**src/rtl/manchester_rx_ctrl.sv**
```systemverilog
// Manchester receive controller: measures edge-to-edge intervals, hunts for a
// preamble of long intervals, then decodes mid-bit edges into bits.
module manchester_rx_ctrl #(
  parameter int HALF_PERIOD = 8,
  parameter int TOL         = 2,
  parameter int SYNC_LONGS  = 4
) (
  input  logic clk,
  input  logic rst_n,
  input  logic edge_re_i,
  input  logic edge_fe_i,
  output logic bit_out_o,
  output logic bit_valid_o,
  output logic locked_o,
  output logic frame_end_o,
  output logic err_o
);

  localparam int CNT_MAX = 2 * HALF_PERIOD + TOL + 1;
  localparam int CW      = $clog2(CNT_MAX + 1);
  localparam int LCW     = $clog2(SYNC_LONGS + 1);

  localparam logic [CW-1:0] SHORT_MIN = CW'(HALF_PERIOD - TOL);
  localparam logic [CW-1:0] SHORT_MAX = CW'(HALF_PERIOD + TOL);
  localparam logic [CW-1:0] LONG_MIN  = CW'(2 * HALF_PERIOD - TOL);
  localparam logic [CW-1:0] LONG_MAX  = CW'(2 * HALF_PERIOD + TOL);
  localparam logic [CW-1:0] SAT_VAL   = CW'(CNT_MAX);
  localparam logic [LCW-1:0] LAST_LONG = LCW'(SYNC_LONGS - 1);

  typedef enum logic {HUNT, DATA} state_e;
  typedef enum logic {MID, BOUND} phase_e;

  state_e         state_q, state_d;
  phase_e         phase_q, phase_d;
  logic [CW-1:0]  cnt_q, cnt_d;
  logic [LCW-1:0] long_cnt_q, long_cnt_d;
  logic           have_ref_q, have_ref_d;
  logic           bit_q, bit_d;
  logic           bit_valid_q, bit_valid_d;
  logic           err_q, err_d;
  logic           frame_end_q, frame_end_d;

  logic edge_ev, glitch, timeout, is_short, is_long;

  assign edge_ev  = edge_re_i ^ edge_fe_i;
  assign glitch   = edge_re_i & edge_fe_i;
  assign timeout  = have_ref_q && (cnt_q == SAT_VAL);
  assign is_short = (cnt_q >= SHORT_MIN) && (cnt_q <= SHORT_MAX);
  assign is_long  = (cnt_q >= LONG_MIN) && (cnt_q <= LONG_MAX);

  always_comb begin
    state_d     = state_q;
    phase_d     = phase_q;
    have_ref_d  = have_ref_q;
    long_cnt_d  = long_cnt_q;
    bit_d       = bit_q;
    bit_valid_d = 1'b0;
    err_d       = 1'b0;
    frame_end_d = 1'b0;

    if (edge_ev) begin
      cnt_d = CW'(1);
    end else if (cnt_q != SAT_VAL) begin
      cnt_d = cnt_q + CW'(1);
    end else begin
      cnt_d = cnt_q;
    end

    // Glitch outranks an edge, and a real edge outranks a coincident timeout.
    case (state_q)
      HUNT: begin
        if (glitch) begin
          long_cnt_d = '0;
          have_ref_d = 1'b0;
        end else if (edge_ev) begin
          have_ref_d = 1'b1;
          if (have_ref_q) begin
            if (!is_long) begin
              long_cnt_d = '0;
            end else if (long_cnt_q == LAST_LONG) begin
              state_d    = DATA;
              phase_d    = MID;
              long_cnt_d = '0;
            end else begin
              long_cnt_d = long_cnt_q + LCW'(1);
            end
          end
        end else if (timeout) begin
          long_cnt_d = '0;
          have_ref_d = 1'b0;
        end
      end

      DATA: begin
        if (glitch) begin
          err_d      = 1'b1;
          state_d    = HUNT;
          have_ref_d = 1'b0;
          long_cnt_d = '0;
        end else if (edge_ev) begin
          have_ref_d = 1'b1;
          if (is_long && phase_q == MID) begin
            bit_valid_d = 1'b1;
            bit_d       = edge_re_i;
          end else if (is_short && phase_q == MID) begin
            phase_d = BOUND;
          end else if (is_short && phase_q == BOUND) begin
            bit_valid_d = 1'b1;
            bit_d       = edge_re_i;
            phase_d     = MID;
          end else begin
            err_d      = 1'b1;
            state_d    = HUNT;
            long_cnt_d = '0;
          end
        end else if (timeout) begin
          frame_end_d = 1'b1;
          state_d     = HUNT;
          have_ref_d  = 1'b0;
          long_cnt_d  = '0;
        end
      end

      default: state_d = HUNT;
    endcase
  end

  always_ff @(posedge clk or negedge rst_n) begin
    if (!rst_n) begin
      state_q     <= HUNT;
      phase_q     <= MID;
      cnt_q       <= '0;
      long_cnt_q  <= '0;
      have_ref_q  <= 1'b0;
      bit_q       <= 1'b0;
      bit_valid_q <= 1'b0;
      err_q       <= 1'b0;
      frame_end_q <= 1'b0;
    end else begin
      state_q     <= state_d;
      phase_q     <= phase_d;
      cnt_q       <= cnt_d;
      long_cnt_q  <= long_cnt_d;
      have_ref_q  <= have_ref_d;
      bit_q       <= bit_d;
      bit_valid_q <= bit_valid_d;
      err_q       <= err_d;
      frame_end_q <= frame_end_d;
    end
  end

  assign bit_out_o   = bit_q;
  assign bit_valid_o = bit_valid_q;
  assign locked_o    = (state_q == DATA);
  assign frame_end_o = frame_end_q;
  assign err_o       = err_q;

endmodule
```
**config.mk**
```make
export PLATFORM = asap7
export DESIGN_NAME = manchester_rx_ctrl
export DESIGN_NICKNAME = d
export VERILOG_FILES = /design/src/rtl/manchester_rx_ctrl.sv
export SDC_FILE = /design/constraint.sdc
export NUM_CORES = 1
export LEC_CHECK = 0
export ABC_AREA = 1
export BUFFER_PORTS_ARGS = -buffer_cell BUFx2_ASAP7_75t_R
export CORE_MARGIN = 1.2
export CORE_UTILIZATION = 50
export CORNER = TC
export CTS_CLUSTER_SIZE = 14
export DETAILED_ROUTE_END_ITERATION = 10
export PLACE_DENSITY = 0.79
export SYNTH_ARGS = -nofsm -noshare
export SYNTH_HDL_FRONTEND = slang
export SYNTH_SLANG_ARGS = --single-unit
```
**constraint.sdc**
```tcl
# times in ps, capacitances in fF
create_clock -name clk -period 250 [get_ports clk]
set_input_delay 37.5 -clock clk [delete_from_list [all_inputs] [get_ports clk]]
set_output_delay 37.5 -clock clk [all_outputs]
set_load 2 [all_outputs]
```
==> results of run 1 <==
==> state kept, by name, indices dropped and copies added, names as in the netlist <==
| signal | cells |
|---|---|
| err_o | 1 |
| phase_q | 1 |
| frame_end_o | 1 |
| bit_out_o | 1 |
| long_cnt_q | 3 |
| locked_o | 1 |
| cnt_q | 5 |
| have_ref_q | 1 |
| bit_valid_o | 1 |
==> cells by family after synthesis <==
logic type	Yosys count	synth area share
AO/OA/AOI/OAI	28	0.2175
buffers and inverters	27	0.08963
flip-flops	15	0.3927
other	1	0.003021
AND/OR/NAND/NOR	43	0.2971
==> layer usage <==
metal  track usage  part of all wire  wire length [um]
M2          0.1072              0.38                85
M3          0.1035              0.51               112
M4         0.01528             0.068                15
M5         0.02493             0.036                 8
M6               0                 0                 0
M7               0                 0                 0
==> repair_timing <==
item                                    CTS  global route
hold buffers                              1             0
endpoints found under the setup margin    0             4
endpoints found under the hold margin    15             0
resized for setup                         0             3
setup buffers                             0             1
==> stage by stage <==
step / area (sq um) / hold slack, ps
2_1_floorplan: 15.09 / 16.34
3_3_place_gp: 17.66 / 46.59
3_5_place_dp: 17.66 / 47.40
4_1_cts: 18.02 / 9.470
5_1_grt: 18.28 / 10.39
6_report: 18.28 / 8.415
==> worst max path at each step <==
stage,start,endpoint
after CTS,cnt_q[3]$_DFFE_PN0P_,bit_out_o$_DFFE_PN0P_
after global placement,cnt_q[2]$_DFFE_PN0P_,long_cnt_q[2]$_DFFE_PN0P_
after global routing,cnt_q[3]$_DFFE_PN0P_,bit_out_o$_DFFE_PN0P_
after floorplan,cnt_q[3]$_DFFE_PN0P_,bit_out_o$_DFFE_PN0P_
after detailed placement,cnt_q[1]$_DFFE_PN0P_,long_cnt_q[1]$_DFFE_PN0P_
final,cnt_q[3]$_DFFE_PN0P_,bit_out_o$_DFFE_PN0P_
==> power groups by stage <==
stage / logic, uW / registers [uW] / clock network [uW]
6_report: 32.4 / 51.2 / 39.1
5_1_grt: 34.3 / 51.5 / 41.7
3_5_place_dp: 31.2 / 52.8 / 0
3_3_place_gp: 30.7 / 52.7 / 0
2_1_floorplan: 22.1 / 53.6 / 0
4_1_cts: 31.5 / 51.3 / 39.7
==> worst reg2reg max path: stages (launching register included) <==
cell         delay, ps
DFFASRHQNx1         77
INVx2               20
NAND2x1             17
NOR2x1              17
OAI21x1             22
AOI21x1             34
NAND2x1             20
OA21x2              23
==> final cells by class <==
| type | instances | share of cell area |
|---|---|---|
| repair buffers | 20 | 0.08852 |
| flip-flops and latches | 15 | 0.3110 |
| well taps | 38 | 0.06061 |
| clock buffers | 4 | 0.01595 |
| tie cells | 15 | 0.03589 |
| multi-input cells | 71 | 0.4171 |
| inverters | 27 | 0.07097 |
==> cell usage after synthesis <==
| cell | n |
|---|---|
| AO21x1 | 2 |
| AND2x2 | 3 |
| OAI21x1 | 15 |
| NOR2x1 | 13 |
| DFFASRHQNx1 | 15 |
| NAND2x1 | 14 |
| NAND2x2 | 2 |
| OR3x1 | 1 |
| OA21x2 | 4 |
| TIEHIx1 | 1 |
| INVx2 | 5 |
| NAND3x1 | 3 |
| NOR2x2 | 3 |
| INVx4 | 1 |
| INVx1 | 21 |
| AND3x1 | 3 |
| AND4x2 | 1 |
| OA211x2 | 1 |
| AOI21x1 | 6 |
==> cell usage in the layout (no fill, tap or decap) <==
cell type	count
NOR2x2	3
OA211x2	1
AND3x1	3
OA21x2	4
INVx4	1
NAND2x1	11
INVx1	21
AO21x1	2
BUFx3	11
OAI21x1	15
DFFASRHQNx1	15
NAND2x2	5
AND2x2	3
TIEHIx1	15
NOR2x1	13
BUFx2	13
AND4x2	1
INVx2	5
NAND3x1	3
AOI21x1	6
OR3x1	1
==> results.py, run 1 <==
metrics = {
    "timing": {
        "tns_ps": 0,
        "setup_violations": 0,
        "slew_violations": 0,
        "finalClockSkew_ps": 3.832,
        "tightest_slew_ps": 67.34,
        "fin_crit_sh": 0.9758,
        "fin_crit_ps": 243.9,
        "rsz0062_at_grt": "yes",
        "layout_setup_ws_ps": 6.053,
        "fmax_mhz": 4099,
        "slew_headroom": 0.7895,
        "finalHoldViolations": 0,
    },
    "power": {
        "irDropWorstVdd_mv": 3.986,
        "power_uw": 122.7,
        "pwr-share-seq": 0.417,
        "combPwrFrac": 0.264,
        "clockPowerShare": 0.319,
        "internal_power_uw": 76.18,
        "switching_share": 0.3792,
        "leakage_uw": 0.01379,
        "p_switching_uw": 46.54,
        "powerDensity_mw_per_mm2": 6713,
    },
    "cts": {
        "h-tree-depth": 1,
        "clk_pin_slew_ps": 28,
        "clock-root-buffer": "BUFx2",
        "clkSinkCount": 15,
        "cts_made_buffers": 3,
        "cts_buffer_depth": 2,
        "cts_tree": "done",
        "clk_latency_ps": 44,
    },
    "logic_synthesis": {
        "ys_seq_area_frac": 0.3927,
        "yosysTopAreaCellShare": 0.3927,
        "syn-cell-area_sq_um": 14.48,
        "synthesis.area_per_instance_sq_um": 0.1270,
        "yosysWarnings": 1,
        "yosysUniqueCellTypes": 19,
        "synth_cells": 114,
        "yosys.area.top_type": "DFFASRHQNx1",
        "synth_seq_cells": 15,
        "synth_area_leaders": "DFFASRHQNx1 39%, OAI21x1 12%, NAND2x1 8.5%",
    },
    "worst_setup_path": {
        "cp.arrival_ps": 273,
        "startpoint_type": "register",
        "cp.required_ps": 279,
        "crit_type": "register to register",
        "endpoint_kind": "register",
        "worstReg2RegEnd": "bit_out_o$_DFFE_PN0P_",
        "rr_startpoint": "cnt_q[3]$_DFFE_PN0P_",
        "crit_fanout": 6,
        "ff2ff_setup_slack_ps": 6,
        "path_buf_inv": 1,
        "worstPathCellList": "INVx2 -> NAND2x1 -> NOR2x1 -> OAI21x1 -> AOI21x1 -> NAND2x1 -> OA21x2",
        "slowest_delay_ps": 77,
        "cp_num_cells": 7,
        "reg2reg_depth": 7,
        "critical-path-top-delay-family": "compound AO/OA/AOI/OAI gates",
        "slowest_stage": "DFFASRHQNx1",
        "cpMostUsedCell": "NAND2x1",
    },
    "drt": {
        "wl_per_cell_um": 1.163,
        "drt_first_iter_violations": 16,
        "via_per_inst": 5.216,
        "drc": 0,
        "finalWirelength_um": 221,
        "ant_nets": 0,
        "drt-pass1-iter-count": 2,
        "dr_total_vias": 991,
    },
    "layout": {
        "nets": 157,
        "drive_above_1_share": 0.3092,
        "final_core_util": 0.6735,
        "fillers": 151,
        "multi_input_area_sq_um": 7.625,
        "syn_to_final_growth_pct": 26.28,
        "diodes": 0,
        "final_cells": 190,
        "layout.area.seq_sq_um": 5.686,
    },
    "floorplan": {
        "die_height_um": 7.781,
        "num_rows": 19,
        "initial_core_util": 0.5333,
        "die_w_um": 7.781,
        "core_sq_um": 27.15,
        "io_pins": 9,
        "die_area_sq_um": 60.54,
    },
    "grt": {
        "grt_pass1_wl_um": 397,
        "gr-total-overflow": 0,
        "grt_start_max_net_pins": 16,
        "grt.total_usage": 0.05127,
        "grt_pass1_vias": 970,
    },
    "place": {
        "place_ws_ps": 4.672,
        "dp_cells": 184,
        "place_congestion": 0.4653,
        "io_buffers": 8,
        "place_hpwl_um": 186.6,
    },
    "run_status": {
        "outcome": "complete, no violations",
    },
    "hold_path": {
        "hp-class": "input port to async pin",
    },
    "run": {
        "maxCapViolations": 0,
    },
}
Power figures use the tool's default switching activity.
==> run 2, diff against run 1 <==
--- a/config.mk
+++ b/config.mk
@@ -6,13 +6,14 @@
 export NUM_CORES = 1
 export LEC_CHECK = 0
 export ABC_AREA = 1
-export BUFFER_PORTS_ARGS = -buffer_cell BUFx2_ASAP7_75t_R
 export CORE_MARGIN = 1.2
 export CORE_UTILIZATION = 50
 export CORNER = TC
 export CTS_CLUSTER_SIZE = 14
 export DETAILED_ROUTE_END_ITERATION = 10
-export PLACE_DENSITY = 0.79
+export DONT_BUFFER_PORTS = 1
+export PLACE_DENSITY = 0.76
+export SKIP_CTS_REPAIR_TIMING = 1
 export SYNTH_ARGS = -nofsm -noshare
 export SYNTH_HDL_FRONTEND = slang
 export SYNTH_SLANG_ARGS = --single-unit
==> results.py, run 2 (synthesis gave the netlist of run 1 again) <==
metrics = {
    "timing": {
        "setup_violations": 1,
        "fmax_mhz": 3962,
        "fin_crit_sh": 1.010,
        "hold_slack_ps": 6.653,
        "finalClockSkew_ps": 2.983,
        "fin_crit_ps": 252.4,
        "rsz0062_at_grt": "yes",
        "tightest_slew_ps": 71.39,
        "finalHoldViolations": 0,
        "slew_headroom": 0.7769,
        "slew_violations": 0,
        "layout_setup_ws_ps": -2.384,
        "tns_ps": -2.384,
    },
    "floorplan": {
        "core_sq_um": 27.15,
        "io_pins": 9,
        "num_rows": 19,
        "die_w_um": 7.781,
        "die_area_sq_um": 60.54,
        "initial_core_util": 0.5333,
        "die_height_um": 7.781,
    },
    "drt": {
        "dr_total_vias": 967,
        "drt_first_iter_violations": 2,
        "ant_nets": 0,
        "wl_m3_um": 117,
        "finalWirelength_um": 229,
        "drt-pass1-iter-count": 2,
        "via_per_inst": 5.313,
        "wl_m4_um": 20,
        "drc": 0,
        "wl_per_cell_um": 1.258,
        "wl_m2_um": 87,
    },
    "worst_setup_path": {
        "crit_fanout": 6,
        "startpoint_type": "register",
        "endpoint_kind": "register",
        "slowest_stage": "DFFASRHQNx1",
        "cpMostUsedCell": "OAI21x1",
        "worstPathCellList": "OAI21x1 -> BUFx6f -> NOR2x2 -> OAI21x1 -> AOI21x1 -> NAND2x1 -> OA21x2",
        "crit_type": "register to register",
        "cp.required_ps": 278,
        "slowest_delay_ps": 76,
        "ff2ff_setup_slack_ps": -2,
        "cp.arrival_ps": 280,
    },
    "run_status": {
        "outcome": "finished with violations",
        "violations": "setup timing",
    },
    "grt": {
        "grt_start_max_net_pins": 16,
        "grt.total_usage": 0.05057,
        "grt_pass1_vias": 937,
        "gr-total-overflow": 0,
        "grt_pass1_wl_um": 391,
    },
    "layout": {
        "layout_common_cells": "21 x INVx1, 15 x OAI21x1, 15 x DFFASRHQNx1, 15 x TIEHIx1, 14 x NAND2x1",
        "largestRegisters": "cnt_q (5), long_cnt_q (3)",
        "final_cells": 182,
        "final_common_cell": "INVx1",
        "fillers": 145,
        "largest_reg_flops": 5,
        "nets": 149,
        "largest-register": "cnt_q",
        "multi_input_area_sq_um": 7.450,
        "layout.area.seq_sq_um": 5.686,
        "syn_to_final_growth_pct": 21.35,
        "diodes": 0,
        "drive_above_1_share": 0.2500,
    },
    "cts": {
        "h-tree-depth": 1,
        "clk_pin_slew_ps": 28,
        "cts_tree": "done",
        "cts_buffer_depth": 2,
        "clock-root-buffer": "BUFx2",
        "clkSinkCount": 15,
        "clk_latency_ps": 43,
        "cts_made_buffers": 3,
    },
    "power": {
        "irDropWorstVdd_mv": 5.165,
        "leakage_uw": 0.01253,
        "powerDensity_mw_per_mm2": 7044,
        "power_uw": 123.8,
    },
    "run": {
        "maxCapViolations": 0,
    },
    "place": {
        "io_buffers": 0,
        "place_congestion": 0.4603,
        "place_hpwl_um": 189.6,
        "dp_cells": 173,
    },
    "hold_path": {
        "hp-class": "input port to register",
    },
}
-- run 2: final timing paths --
path / start / end / cells past startpoint
max in group asynchronous: rst_n / phase_q$_DFFE_PN0P_ / 2
min: edge_re_i / bit_out_o$_DFFE_PN0P_ / 3
max reg2reg: cnt_q[1]$_DFFE_PN0P_ / bit_out_o$_DFFE_PN0P_ / 7
max: cnt_q[1]$_DFFE_PN0P_ / bit_out_o$_DFFE_PN0P_ / 7
min reg2reg: long_cnt_q[2]$_DFFE_PN0P_ / long_cnt_q[2]$_DFFE_PN0P_ / 1
min in group asynchronous: rst_n / err_o$_DFF_PN0_ / 2
-- run 2: final cells by class --
class | instances | area share
multi-input combinational | 71 | 0.4241
tap | 38 | 0.06307
timing repair buffer | 12 | 0.06141
sequential | 15 | 0.3237
clock buffer | 4 | 0.01660
inverter | 27 | 0.07386
tie | 15 | 0.03734
-- run 2: per-stage QoR --
step / area (sq um) / setup WS, ps / util
floorplan: 15.09 / 1.939 / -
global placement: 16.81 / 1.231 / 0.6192
detailed placement: 16.81 / -4.805 / 0.6192
CTS: 17.10 / -5.662 / 0.6300
global route: 17.57 / -9.955 / 0.6472
finish: 17.57 / -2.384 / 0.6472
-- run 2: per-layer routing --
layer	track usage	up-vias	part of all wire
M1	-	396	-
M2	0.1025	535	0.38
M3	0.1093	31	0.51
M4	0.01667	5	0.087
M5	0.01709	0	0.017
M6	0	0	0
M7	0	-	0
-- run 2: critical path, delay by kind of cell (launching register included) --
kind	cells	cell delay, ps
compound gates	4	106
buf+inv	1	23
flops	1	76
simple gates	2	29
-- run 2: power breakdown --
| part | switching [uW] | total (uW) | internal (uW) |
|---|---|---|---|
| combinational | 20.3 | 33.0 | 12.8 |
| clock | 23.0 | 39.3 | 16.3 |
| sequential | 2.80 | 51.4 | 48.6 |
| total | 46.1 | 124 | 77.7 |
==> run 3, diff against run 2 <==
--- a/config.mk
+++ b/config.mk
@@ -5,14 +5,13 @@
 export SDC_FILE = /design/constraint.sdc
 export NUM_CORES = 1
 export LEC_CHECK = 0
-export ABC_AREA = 1
 export CORE_MARGIN = 1.2
 export CORE_UTILIZATION = 50
 export CORNER = TC
 export CTS_CLUSTER_SIZE = 14
 export DETAILED_ROUTE_END_ITERATION = 10
 export DONT_BUFFER_PORTS = 1
-export PLACE_DENSITY = 0.76
+export PLACE_DENSITY = 0.74
 export SKIP_CTS_REPAIR_TIMING = 1
 export SYNTH_ARGS = -nofsm -noshare
 export SYNTH_HDL_FRONTEND = slang
==> constraint.sdc (replaced) <==
# times in ps, capacitances in fF
create_clock -name clk -period 295 [get_ports clk]
set_input_delay 44.25 -clock clk [delete_from_list [all_inputs] [get_ports clk]]
set_output_delay 44.25 -clock clk [all_outputs]
set_load 2 [all_outputs]
==> results.py, run 3 <==
metrics = {
    "worst_setup_path": {
        "reg2reg_depth": 7,
        "critical-path-top-delay-family": "compound AO/OA/AOI/OAI gates",
        "crit_type": "register to register",
        "slowest_stage": "DFFASRHQNx1",
        "slowest_delay_ps": 76,
        "startpoint_type": "register",
        "endpoint_kind": "register",
        "cp.required_ps": 320,
        "worstPathCellList": "BUFx3 -> OAI21x1 -> OR3x1 -> AOI21x1 -> OR2x2 -> AO21x1 -> AO221x1",
        "path_buf_inv": 1,
        "crit_fanout": 4,
        "cp_num_cells": 7,
        "cp.arrival_ps": 302,
    },
    "place": {
        "place_congestion": 0.4658,
        "postPlaceCellArea_sq_um": 14.11,
        "io_buffers": 0,
        "place_hpwl_um": 153.3,
        "dp_cells": 142,
    },
    "timing": {
        "finalClockSkew_ps": 3.102,
        "finalHoldViolations": 0,
        "fin_crit_sh": 0.9383,
        "fin_crit_ps": 276.8,
        "slew_headroom": 0.7577,
        "setup_violations": 0,
        "slew_violations": 0,
        "rsz0062_at_grt": "no",
        "tightest_slew_ps": 77.53,
        "tns_ps": 0,
        "fmax_mhz": 3613,
    },
    "grt": {
        "grt_start_max_net_pins": 16,
        "grt_pass1_vias": 785,
        "grt_pass1_wl_um": 341,
        "grt.total_usage": 0.04587,
        "gr-total-overflow": 0,
    },
    "cts": {
        "clock-root-buffer": "BUFx2",
        "cts_tree": "done",
        "clkSinkCount": 15,
        "h-tree-depth": 1,
        "cts_buffer_depth": 2,
        "clk_latency_ps": 42,
        "cts_made_buffers": 3,
        "clk_pin_slew_ps": 27,
    },
    "logic_synthesis": {
        "yosys.area.top_type": "DFFASRHQNx1",
        "synth_seq_cells": 15,
        "yosysTopAreaCellShare": 0.4472,
        "ys.flop_type": "DFFASRHQNx1",
        "yosysWarnings": 1,
        "synthArstFlopShare": 1.000,
        "synth_area_leaders": "DFFASRHQNx1 45%, AO21x1 5.5%, INVx1 4.8%",
        "ys_seq_area_frac": 0.4472,
        "yosysUniqueCellTypes": 23,
        "synth_cells": 95,
        "synthesis.area_per_instance_sq_um": 0.1338,
        "syn-cell-area_sq_um": 12.71,
        "synth_common_cells": "15 x DFFASRHQNx1, 14 x INVx1, 8 x AO21x1, 7 x NOR2x1, 6 x OA21x2",
        "yosys.cell_count.top_type": "DFFASRHQNx1",
    },
    "floorplan": {
        "core_sq_um": 24.14,
        "die_area_sq_um": 55.38,
        "io_pins": 9,
        "die_w_um": 7.442,
        "die_height_um": 7.442,
        "initial_core_util": 0.5266,
        "num_rows": 18,
    },
    "power": {
        "leakage_uw": 0.01007,
        "powerDensity_mw_per_mm2": 7018,
        "irDropWorstVdd_mv": 2.885,
    },
    "layout": {
        "largest-register": "cnt_q",
        "syn_to_final_growth_pct": 14.45,
        "design_area_sq_um": 14.55,
        "largestRegisters": "cnt_q (5), long_cnt_q (3)",
        "drive_above_1_share": 0.2589,
        "layout_common_cells": "15 x DFFASRHQNx1, 15 x TIEHIx1, 14 x INVx1, 8 x AO21x1, 7 x NOR2x1",
        "largest_reg_flops": 5,
        "nets": 117,
        "multi_input_area_sq_um": 5.876,
        "final_cells": 148,
        "layout.area.seq_sq_um": 5.686,
        "fillers": 143,
        "diodes": 0,
    },
    "drt": {
        "ant_nets": 0,
        "finalWirelength_um": 207,
        "drc": 0,
        "dr_total_vias": 864,
        "via_per_inst": 5.838,
        "drt_first_iter_violations": 32,
        "wl_per_cell_um": 1.399,
        "drt-pass1-iter-count": 2,
    },
    "run_status": {
        "outcome": "complete, no violations",
    },
    "run": {
        "maxCapViolations": 0,
    },
    "hold_path": {
        "hold_depth": 2,
        "hp-class": "input port to register",
    },
}
==> run 3: report_power, final <==
group	switching [uW]	internal, uW	total [uW]
clock	18.4	13.8	32.2
combinational	12.7	10.5	23.3
sequential	5.12	41.5	46.6
==> run 3: final timing paths <==
kind,startpoint,to,slack (ps)
setup reg to reg,cnt_q[2]$_DFFE_PN0P_,long_cnt_q[1]$_DFFE_PN0P_,18
max in group asynchronous,rst_n,cnt_q[0]$_DFFE_PN0P_,273
setup / recovery,cnt_q[2]$_DFFE_PN0P_,long_cnt_q[1]$_DFFE_PN0P_,18
min in group asynchronous,rst_n,cnt_q[4]$_DFFE_PN0P_,3
hold reg to reg,phase_q$_DFFE_PN0P_,phase_q$_DFFE_PN0P_,69
hold / removal,edge_re_i,frame_end_o$_DFF_PN0_,3
==> run 3: final cells by class <==
type / count / share of cell area
Tie cell: 15 / 0.04509
Inverter: 15 / 0.04609
Timing Repair Buffer: 4 / 0.02204
Clock buffer: 4 / 0.02004
Sequential cell: 15 / 0.3908
Tap cell: 36 / 0.07214
Multi-Input combinational cell: 59 / 0.4038
==> run 3: kinds of logic (layout without fill, tap and decap cells) <==
logic type / Yosys count / after routing / synth area share
XOR/XNOR: 3 / 3 / 0.03784
flip-flops: 15 / 15 / 0.4472
other: 1 / 15 / 0.003440
AO/OA/AOI/OAI: 24 / 24 / 0.1972
AND/OR/NAND/NOR: 32 / 32 / 0.2271
buffers and inverters: 20 / 23 / 0.08716
==> run 3: layer usage <==
layer / GRT usage / share of wire / routed length (um) / vias up
M1: - / - / - / 334
M2: 0.09889 / 0.37 / 76 / 479
M3: 0.09429 / 0.53 / 110 / 45
M4: 0.01448 / 0.072 / 15 / 6
M5: 0.01485 / 0.019 / 4 / 0
M6: 0 / 0 / 0 / 0
M7: 0 / 0 / 0 / -
==> run 3: per-stage QoR <==
| step | hold slack [ps] | util | setup WS [ps] | power (uW) |
|---|---|---|---|---|
| after floorplan | 23.09 | - | 22.98 | 69.49 |
| after global placement | 23.34 | 0.5845 | 27.35 | 69.16 |
| after detailed placement | 23.31 | 0.5845 | 25.26 | 69.28 |
| after CTS | -26.17 | 0.5966 | 20.03 | 101.0 |
| after global routing | 0.4964 | 0.6027 | 7.842 | 106.7 |
| final | 2.913 | 0.6027 | 18.20 | 102.1 |
==> run 3: worst register-to-register path, delay by kind of cell (launching register included) <==
kind | cells | stage delay (ps)
AOI/OAI and AO/OA | 4 | 90
DFF | 1 | 76
and+or+nand+nor | 2 | 64
buffers and inverters | 1 | 31
